[src/rtl/gray_pkg.sv]
// Shared types for the Gray-code switch conditioner.
// Holds the FSM state encoding, the Gray word type and a popcount helper.
package gray_pkg;

  localparam int GRAY_WIDTH = 4;

  typedef enum logic {STABLE, SETTLE} cond_state_t;

  typedef logic [GRAY_WIDTH-1:0] gray_t;

  // Number of set bits; used to tell a single Gray step from a jump
  function automatic int unsigned popcount32(input logic [31:0] v);
    int unsigned n;
    n = 0;
    for (int i = 0; i < 32; i++) begin
      n += {31'd0, v[i]};
    end
    return n;
  endfunction

endpackage

[src/rtl/sync_ff_chain.sv]
// Plain multi-flop synchroniser for asynchronous level inputs.
// No logic between stages so every bit gets full resolution time.
module sync_ff_chain #(
  parameter int WIDTH  = 1,
  parameter int STAGES = 2
) (
  input  logic             clk,
  input  logic             rst_n,
  input  logic [WIDTH-1:0] d,
  output logic [WIDTH-1:0] q
);

  logic [WIDTH-1:0] ff_q [STAGES];

  // Shift the async level through the flop chain
  always_ff @(posedge clk) begin
    if (!rst_n) begin
      for (int i = 0; i < STAGES; i++) begin
        ff_q[i] <= '0;
      end
    end else begin
      ff_q[0] <= d;
      for (int i = 1; i < STAGES; i++) begin
        ff_q[i] <= ff_q[i-1];
      end
    end
  end

  assign q = ff_q[STAGES-1];

endmodule

[src/rtl/gray_input_conditioner.sv]
// Synchronises and debounces the Gray switch bank as one vector.
// Commits stable values to gray_out and flags multi-bit jumps.
module gray_input_conditioner
  import gray_pkg::*;
#(
  parameter int WIDTH           = 4,
  parameter int SYNC_STAGES     = 2,
  parameter int DEBOUNCE_CYCLES = 270000
) (
  input  logic             clk,
  input  logic             rst_n,
  input  logic [WIDTH-1:0] sw_in,
  output logic [WIDTH-1:0] gray_out,
  output logic             gray_valid,
  output logic             step_err,
  output logic             busy
);

  localparam int CW = $clog2(DEBOUNCE_CYCLES + 1);
  localparam logic [CW-1:0] CNT_LAST = CW'(DEBOUNCE_CYCLES - 1);

  logic [WIDTH-1:0] s;
  logic [WIDTH-1:0] cand_q;
  logic [WIDTH-1:0] gray_q;
  logic [CW-1:0]    cnt_q;
  logic             valid_q;
  logic             err_q;
  cond_state_t      state_q;
  logic [WIDTH-1:0] diff;

  sync_ff_chain #(
    .WIDTH  (WIDTH),
    .STAGES (SYNC_STAGES)
  ) u_sync (
    .clk   (clk),
    .rst_n (rst_n),
    .d     (sw_in),
    .q     (s)
  );

  assign diff = cand_q ^ gray_q;

  // Debounce FSM: track a candidate, commit after a quiet window
  always_ff @(posedge clk) begin
    if (!rst_n) begin
      state_q <= STABLE;
      cand_q  <= '0;
      gray_q  <= '0;
      cnt_q   <= '0;
      valid_q <= 1'b0;
      err_q   <= 1'b0;
    end else begin
      valid_q <= 1'b0;
      err_q   <= 1'b0;
      unique case (state_q)
        STABLE: begin
          if (s != gray_q) begin
            cand_q  <= s;
            cnt_q   <= '0;
            state_q <= SETTLE;
          end
        end
        SETTLE: begin
          if (s != cand_q) begin
            cand_q <= s;
            cnt_q  <= '0;
          end else if (cnt_q == CNT_LAST) begin
            state_q <= STABLE;
            cnt_q   <= '0;
            if (cand_q != gray_q) begin
              gray_q  <= cand_q;
              valid_q <= 1'b1;
              err_q   <= popcount32(32'(diff)) != 1;
            end
          end else begin
            cnt_q <= cnt_q + CW'(1);
          end
        end
        default: state_q <= STABLE;
      endcase
    end
  end

  assign gray_out   = gray_q;
  assign gray_valid = valid_q;
  assign step_err   = err_q;
  assign busy       = (state_q == SETTLE);

endmodule

[config.mk]
export PLATFORM = asap7
export DESIGN_NAME = gray_input_conditioner
export DESIGN_NICKNAME = d
export VERILOG_FILES = /design/src/rtl/gray_pkg.sv /design/src/rtl/sync_ff_chain.sv /design/src/rtl/gray_input_conditioner.sv
export SDC_FILE = /design/constraint.sdc
export NUM_CORES = 1
export LEC_CHECK = 0
export BUFFER_PORTS_ARGS = -buffer_cell BUFx2_ASAP7_75t_R
export CORE_MARGIN = 1
export CORE_UTILIZATION = 50
export CORNER = BC
export DETAILED_ROUTE_END_ITERATION = 12
export GPL_TIMING_DRIVEN = 1
export PLACE_DENSITY = 0.7
export SYNTH_ARGS = -nofsm -noshare
export SYNTH_HDL_FRONTEND = slang
export SYNTH_SLANG_ARGS = --single-unit
[constraint.sdc]
# times in ps, capacitances in fF
create_clock -name clk -period 240 [get_ports clk]
set_input_delay 0 -clock clk [delete_from_list [all_inputs] [get_ports clk]]
set_output_delay 0 -clock clk [all_outputs]
set_load 2 [all_outputs]
==> metrics.csv, run 1 <==
metric,value,unit
core_area,50.04,um2
power_density,16560,nW/um2
clock_latency,39,ps
p_clk_share,34.0,%
grt_pass1_wl,672,um
synth_cell_type_count,29,
syn_to_final_growth,15.01,%
cts_tree,built,
synth_most_common_cell,DFFHQNx1,
ant_nets,0,
layout_min_cycle_time,228.0,ps
final_max_slew_viol_count,0,
grt_pass1_vias,1623,
hold-path-endpoint,u_sync.ff_q[0][1],
ys_ff_latch,38,
comb_power_share,14.0,%
yosys_warnings,1,
grt_max_degree,19,
root_buffer,BUFx2,
startpoint_type,register,
cp.arrival,259,ps
r2r_slack,12,ps
finalHoldViolations,0,
p_leak,0.01873,uW
syn_area,25.84,um2
hold_depth,5,
post-route-period-util,95.01,%
tightest_slew,84.61,ps
rsz0062_at_grt,no,
drtPass1Iterations,3,
syn_area_per_cell,0.1460,um2
n_antenna_cell,0,
initial_core_util,51.63,%
fmax,4386,MHz
switchingPower,120.0,uW
cp_max_fo,18,
postCtsResizedCells,0,
switching_share,24.38,%
slew_headroom,73.56,%
die_h,9.188,um
synth_nets,183,
vias,1646,
synth_flop_cell,DFFHQNx1,
cts-buffers-inserted,5,
drt_wl_total,398,um
drc,0,
wl_m3,202,um
core.rowCount,26,
hpwl,292.2,um
synth.area.top_cells,"DFFHQNx1 43%, XOR2x2 7.4%, OA211x2 6.8%",
cp.required,271,ps
internal-power,372.0,uW
crit_type,register to register,
overflow,0,
syn_inst,177,
die_width,9.188,um
nets,212,
yosysTopAreaCell,DFFHQNx1,
min-delay-start,sw_in[1],
m4_wirelength,25,um
finalSetupViolCount,0,
async_flop_share,0,%
timing.rr.start,u_sync.ff_q[0][7],
maxCapViolations,0,
viasPerCell,6.355,
final_core_util,59.38,%
drive_above_1_share,45.41,%
grt_usage,5.985,%
r2r_end,cnt_q[18],
clockBufferDepth,2,
outcome,finished clean,
dr.first_iter.drc_count,22,
die_area,84.42,um2
pwr-share-seq,52.0,%
clock_skew,3.865,ps
cts.sinks,38,
topRoutingLayerUsed,M5,
wl_m2,164,um
synth.top_cell.area_share,42.89,%
r2r_cells,5,
hold_class,input port to register,
io_buffers,12,
crit_path_end_kind,register,
wl_per_cell,1.537,um
fin_setup_tns,0,ps
ios,13,
synth_top_cells_by_count,"38 x DFFHQNx1, 15 x OA211x2, 14 x INVx1",
clk_pin_slew,27,ps
htreeDepth,2,
ir_drop,4046,uV
fillers,243,
synth-seq-area-share,42.89,%
place_congestion,0.5473,
## sequential cells by signal, summed over array words and instances, names as in the netlist
| signal | count |
|---|---|
| busy | 1 |
| step_err | 1 |
| cand_q | 4 |
| u_sync.ff_q | 8 |
| cnt_q | 19 |
| gray_out | 4 |
| gray_valid | 1 |
## logic make-up after synthesis
kind of cell    synth area share [%]
fa+ha+maj                     0.5079
simple gates                   26.47
buf+inv                        5.079
flops                          42.89
compound gates                 12.64
xor+xnor                       12.42
## cell usage in the layout (no fill, tap or decap)
master,instances
INVx3,1
OAI21x1,10
AND2x2,8
NAND2x1,13
DFFHQNx1,38
OR3x4,1
NOR3x1,1
OR2x2,3
AND5x2,1
OA211x2,15
NOR2x1,7
AND4x1,4
AO31x2,1
OR4x1,3
OR2x4,1
XOR2x2,12
AND5x1,3
OR3x1,8
OR3x2,2
OR4x2,2
AND3x1,9
MAJx2,1
AOI21x1,1
OR5x1,2
BUFx3,3
BUFx2,31
BUFx12,2
AND3x2,2
XNOR2x2,8
INVx1,14
## power by group through the flow
stage	logic, uW	registers, uW	clock network (uW)
after global routing	71.5	256	175
after detailed placement	63.6	265	0
after global placement	62.5	265	0
after CTS	68.6	256	169
after floorplan	60.6	262	0
final	69.0	256	167
## through the flow
stage | hold WS (ps) | setup WS, ps | instance area, um2 | cells | total power [uW]
global placement | 13.88 | 16.61 | 27.79 | 237 | 327.1
floorplan | 0.7946 | 30.43 | 25.84 | 177 | 322.8
finish | 5.749 | 11.98 | 29.71 | 259 | 492.0
detailed placement | 14.00 | 12.39 | 27.79 | 237 | 328.7
CTS | 4.726 | 12.97 | 29.71 | 259 | 493.4
global route | 3.426 | 3.519 | 29.71 | 259 | 503.0
## worst max-delay path by stage
stage	from	endpoint	slack (ps)	cells after the start
floorplan	cnt_q[0]	cnt_q[18]	30	6
global placement	u_sync.ff_q[0][7]	cnt_q[18]	17	5
detailed placement	u_sync.ff_q[0][7]	cnt_q[18]	12	5
CTS	u_sync.ff_q[0][7]	cnt_q[18]	13	5
global route	u_sync.ff_q[0][5]	cnt_q[18]	4	5
finish	u_sync.ff_q[0][7]	cnt_q[18]	12	5
## routing by layer
metal	vias to the layer above	GRT usage, %
M3	57	12.69
M6	0	0
M4	11	2.347
M1	670	-
M2	908	12.71
M7	-	0
M5	0	1.101
## critical path, cell delays in order (launching register included)
cell	delay [ps]
DFFHQNx1	52
XNOR2x2	26
AND5x1	48
INVx1	16
AOI21x1	42
AND3x2	33
## final cells by class
class	instances	area [um2]	share of cell area [%]
tap	52	1.516	5.103
inverter	14	0.6124	2.061
multi-input combinational	118	13.44	45.24
sequential	38	11.08	37.29
clock inverter	1	0.07290	0.2453
timing repair buffer	29	2.158	7.262
clock buffer	7	0.8311	2.797
## timing repair
action	in CTS	in global routing
hold buffers	14	0
setup buffers	0	0
hold endpoints to repair	7	0
Note: power is estimated with default switching activity, not from simulation.
==> run 2, diff against run 1 <==
CELL_PAD_IN_SITES_DETAIL_PLACEMENT = 1   (was not set)
CELL_PAD_IN_SITES_GLOBAL_PLACEMENT = 1   (was not set)
CORE_UTILIZATION = 44   (was 50)
PLACE_DENSITY = not set   (was 0.7)
PLACE_DENSITY_LB_ADDON = 0.1   (was not set)
SETUP_SLACK_MARGIN = 40.0   (was not set)
clock period = 200 ps   (was 240 ps; I/O delays follow)
==> metrics.csv, run 2 (same netlist as run 1, synthesis figures left out) <==
metric,value,unit,change
final_common_cell,BUFx3,,was DFFHQNx1
violations,setup timing,,
grt_usage,7.166,%,was 5.985%
tightest_slew,45.89,ps,was 84.61 ps
wl_per_cell,1.686,um,was 1.537 um
startpoint_type,register,,unchanged
drtPass1Iterations,2,,was 3
dp.cells,269,,was 237
die_h,9.662,um,was 9.188 um
ios,13,,unchanged
nets,255,,was 212
grt_pass1_vias,1832,,was 1623
cp.required,232,ps,was 271 ps
crit_type,register to register,,unchanged
fin_setup_tns,-26.35,ps,was 0 ps
path_cells,"XNOR2x2, AND5x2, BUFx3, OR3x4, XOR2x2, AND2x2",,"was XNOR2x2, AND5x1, INVx1, AOI21x1, AND3x2"
final_cell_mix,"40 x BUFx3, 36 x DFFHQNx1, 31 x BUFx2, 15 x OA211x2, 13 x NAND2x1",,"was 38 x DFFHQNx1, 31 x BUFx2, 15 x OA211x2, 14 x INVx1, 13 x NAND2x1"
cp_max_fo,7,,was 18
dp_slack,-12.99,ps,was 12.39 ps
crit_buf_inv,1,,unchanged
stdcell_area,34.37,um2,was 29.71 um2
hpwl,353,um,was 292.2 um
io_buffers,12,,unchanged
p_leak,0.02512,uW,was 0.01873 uW
drt_wl_total,516,um,was 398 um
whs,4.045,ps,was 5.749 ps
ir_drop,3411,uV,was 4046 uV
die_area,93.35,um2,was 84.42 um2
slew_headroom,85.66,%,was 73.56%
clock_latency,42,ps,was 39 ps
viasPerCell,5.964,,was 6.355
crit_path_end_kind,register,,unchanged
r2r_slack,-6,ps,was 12 ps
layout_min_cycle_time,205.6,ps,was 228.0 ps
syn_to_final_growth,33.01,%,was 15.01%
root_buffer,BUFx2,,unchanged
vias,1825,,was 1646
place_congestion,0.5348,,was 0.5473
cp.arrival,238,ps,was 259 ps
regMostFlops,cnt_q,,unchanged
clockBufferDepth,2,,unchanged
die_width,9.662,um,was 9.188 um
drc,0,,unchanged
grt_pass1_wl,826,um,was 672 um
finalHoldViolations,0,,unchanged
outcome,finished with violations,,was finished clean
grt_max_degree,15,,was 19
htreeDepth,2,,unchanged
fmax,4863,MHz,was 4386 MHz
ant_nets,0,,unchanged
clock_skew,5.509,ps,was 3.865 ps
cts-buffers-inserted,5,,unchanged
cp_top_family,simple AND/OR/NAND/NOR gates,,unchanged
maxCapViolations,0,,unchanged
largest_register_ffs,19,,unchanged
overflow,0,,unchanged
placed_area,31.20,um2,was 27.79 um2
critPathSlowestCell,DFFHQNx1,,unchanged
clk_pin_slew,33,ps,was 27 ps
post-route-period-util,102.8,%,was 95.01%
n_antenna_cell,0,,unchanged
final_max_slew_viol_count,0,,unchanged
drive_above_1_share,57.60,%,was 45.41%
max_stage_delay,48,ps,was 52 ps
core.rowCount,28,,was 26
initial_core_util,44.88,%,was 51.63%
instances_no_fill,306,,was 259
rsz0062_at_grt,yes,,was no
core_area,57.56,um2,was 50.04 um2
power_density,16840,nW/um2,was 16560 nW/um2
dr.first_iter.drc_count,32,,was 22
cts.sinks,38,,unchanged
setup_ws,-5.620,ps,was 11.98 ps
hold_class,input port to register,,unchanged
finalSetupViolCount,9,,was 0
cts_tree,built,,unchanged
reg_top3,"cnt_q (19), u_sync.ff_q (8)",,unchanged
run 2: area by class of cell:
class	instances	area [um2]
well taps	56	1.633
clock buffers	5	0.3645
flip-flops and latches	38	11.11
multi-input cells	118	14.11
clock inverters	3	0.2479
inverters	14	0.6561
repair buffers	72	6.240
fillers	414	23.20
run 2: timing repair:
action | in CTS | in global routing
hold endpoints to repair | 11 | 0
pin swaps | 11 | 15
resized for setup | 6 | 3
gates cloned | 2 | 1
hold buffers | 14 | 0
endpoints found under the setup margin | 30 | 30
setup buffers | 3 | 9
run 2: tightest hold or removal path, stage by stage:
cell and delay, ps:
BUFx2 10, BUFx2 12, BUFx2 12, AND2x2 12, BUFx2 12
run 2: metal layers:
metal	up-vias	part of all wire [%]	global-route usage, %	wire length [um]
M6	0	0	0	0
M3	52	53	15.36	271
M2	1003	41	15.07	211
M1	756	-	-	-
M7	-	0	0	0
M4	14	4.5	1.995	23
M5	0	1.7	2.176	9
run 2: final timing paths:
kind                     startpoint           endpoint  cells after the start
hold reg to reg   u_sync.ff_q[0][3]  u_sync.ff_q[0][7]                      1
setup / recovery        gray_out[0]           cnt_q[8]                      6
hold / removal             sw_in[1]  u_sync.ff_q[0][1]                      5
setup reg to reg        gray_out[0]           cnt_q[8]                      6
run 2: where the power goes:
group	internal, uW	switching, uW
clock network	44.4	110
registers	296	8.82
logic	72.1	47.8
run 2: stage by stage:
step / utilization, % / total power, uW
after floorplan: - / 400.4
after global placement: 54.20 / 410.7
after detailed placement: 54.20 / 412.0
after CTS: 58.05 / 568.5
after global routing: 59.70 / 594.1
final: 59.70 / 578.7
==> run 3, diff against run 2 <==
clock period = 170 ps   (was 200 ps; I/O delays follow)
==> metrics.csv, run 3 (same netlist as run 1, synthesis figures left out) <==
metric,value,unit,change
htreeDepth,2,,unchanged
final_cell_mix,"48 x BUFx3, 35 x DFFHQNx1, 29 x BUFx2, 15 x OA211x2, 13 x NAND2x1",,"was 40 x BUFx3, 36 x DFFHQNx1, 31 x BUFx2, 15 x OA211x2, 13 x NAND2x1"
startpoint_type,register,,unchanged
overflow,0,,unchanged
tightest_slew,48.78,ps,was 45.89 ps
hold_class,input port to register,,unchanged
cp.arrival,232,ps,was 238 ps
p_leak,0.02684,uW,was 0.02512 uW
viasPerCell,5.870,,was 5.964
whs,2.698,ps,was 4.045 ps
ir_drop,4683,uV,was 3411 uV
crit_type,register to register,,unchanged
finalSetupViolCount,29,,was 9
fillers,422,,was 414
r2r_end,cnt_q[15],,was cnt_q[8]
ff_latch_area,11.12,um2,was 11.11 um2
r2r_slack,-30,ps,was -6 ps
outcome,finished with violations,,unchanged
drc,0,,unchanged
fmax,4997,MHz,was 4863 MHz
reg_top3,"cnt_q (19), u_sync.ff_q (8)",,unchanged
maxCapViolations,0,,unchanged
die_area,93.35,um2,unchanged
largest_register_ffs,19,,unchanged
comb_power_share,21.7,%,was 20.7%
finalHoldViolations,0,,unchanged
setup_ws,-30.14,ps,was -5.620 ps
grt_pass1_wl,892,um,was 826 um
hold-path-endpoint,busy,,was u_sync.ff_q[0][1]
n_antenna_cell,0,,unchanged
crit_path_end_kind,register,,unchanged
vias,1855,,was 1825
core_area,57.56,um2,unchanged
internal-power,490.8,uW,was 412.1 uW
cts.sinks,38,,unchanged
ant_nets,0,,unchanged
clock_skew,4.375,ps,was 5.509 ps
cts-buffers-inserted,5,,unchanged
cts_tree,built,,unchanged
io_buffers,12,,unchanged
p_clk_share,26.1,%,was 26.7%
fin_setup_tns,-699.7,ps,was -26.35 ps
grt_pass1_vias,1927,,was 1832
drive_above_1_share,60.00,%,was 57.60%
regMostFlops,cnt_q,,unchanged
clockBufferDepth,2,,unchanged
switchingPower,196.1,uW,was 166.5 uW
clk_pin_slew,31,ps,was 33 ps
final_core_util,61.78,%,was 59.70%
post-route-period-util,117.7,%,was 102.8%
slew_headroom,84.76,%,was 85.66%
drtPass1Iterations,2,,unchanged
final_max_slew_viol_count,0,,unchanged
place_congestion,0.5216,,was 0.5348
multi_input_area,14.20,um2,was 14.11 um2
hold_depth,4,,was 5
hpwl,382.2,um,was 353 um
dr.first_iter.drc_count,24,,was 32
grt_max_degree,16,,was 15
violations,setup timing,,unchanged
r2r_cells,7,,was 6
final_common_cell,BUFx3,,unchanged
pwr-share-seq,52.2,%,was 52.6%
die_h,9.662,um,unchanged
syn_to_final_growth,37.64,%,was 33.01%
initial_core_util,44.88,%,unchanged
layout_min_cycle_time,200.1,ps,was 205.6 ps
clock_latency,41,ps,was 42 ps
die_width,9.662,um,unchanged
wl_per_cell,1.680,um,was 1.686 um
switching_share,28.55,%,was 28.78%
timing.rr.start,gray_out[0],,unchanged
cp.required,202,ps,was 232 ps
ios,13,,unchanged
rsz0062_at_grt,yes,,unchanged
min-delay-start,rst_n,,was sw_in[1]
cp_max_fo,7,,unchanged
power_density,19320,nW/um2,was 16840 nW/um2
drt_wl_total,531,um,was 516 um
grt_usage,7.692,%,was 7.166%
nets,265,,was 255
core.rowCount,28,,unchanged
root_buffer,BUFx2,,unchanged
==> run 3: cell type report <==
| type | count | area share, % |
|---|---|---|
| Inverter | 14 | 2.050 |
| Clock buffer | 5 | 1.025 |
| Multi-Input combinational cell | 119 | 39.93 |
| Clock inverter | 3 | 0.6970 |
| Timing Repair Buffer | 81 | 20.42 |
| Tap cell | 56 | 4.592 |
| Sequential cell | 38 | 31.28 |
==> run 3: repair_timing <==
item / 4_1_cts / 5_1_grt
setup buffers: 5 / 2
hold buffers: 14 / 0
cloned: 3 / 0
endpoints found under the setup margin: 30 / 32
hold endpoints to repair: 11 / 0
resized for setup: 14 / 8
pin swaps: 22 / 14
==> run 3: routing by layer <==
metal  vias to the layer above  global-route usage [%]  wire, um
M5                           0                   1.277         5
M3                          36                   16.52       285
M4                          12                   2.449        20
M1                         778                       -         -
M2                        1029                   16.78       220
M6                           0                       0         0
M7                           -                       0         0
==> run 3: worst max-delay path by stage <==
stage	startpoint	end	slack [ps]	cells past startpoint
finish	gray_out[0]	cnt_q[15]	-30	7
global route	u_sync.ff_q[0][5]	cnt_q[2]	-35	7
CTS	u_sync.ff_q[0][7]	cnt_q[2]	-29	7
detailed placement	cnt_q[2]	cnt_q[13]	-39	5
global placement	cnt_q[3]	cnt_q[13]	-36	5
floorplan	cnt_q[0]	cnt_q[18]	-39	6
==> run 3: per-stage QoR <==
step / cell area, um2 / cells / setup WS, ps / power (uW)
after detailed placement: 32.51 / 284 / -38.93 / 498.7
after CTS: 35.24 / 314 / -28.69 / 687.9
after global routing: 35.56 / 316 / -35.11 / 703.8
after global placement: 32.51 / 284 / -36.16 / 495.8
final: 35.56 / 316 / -30.14 / 687.0
after floorplan: 26.81 / 177 / -38.99 / 471.0
==> run 3: worst max-delay path, stage by stage (launching register included) <==
cell      delay [ps]
DFFHQNx1          47
XNOR2x2           25
AND5x2            38
BUFx6f            18
INVx4              5
AOI21x1           15
BUFx3             21
OA211x2           20
==> run 3: power groups by stage <==
stage	clock [uW]	combinational, uW	sequential, uW
2_1_floorplan	0	100	371
5_1_grt	190	155	360
3_3_place_gp	0	125	371
6_report	180	149	358
3_5_place_dp	0	127	371
4_1_cts	182	148	358
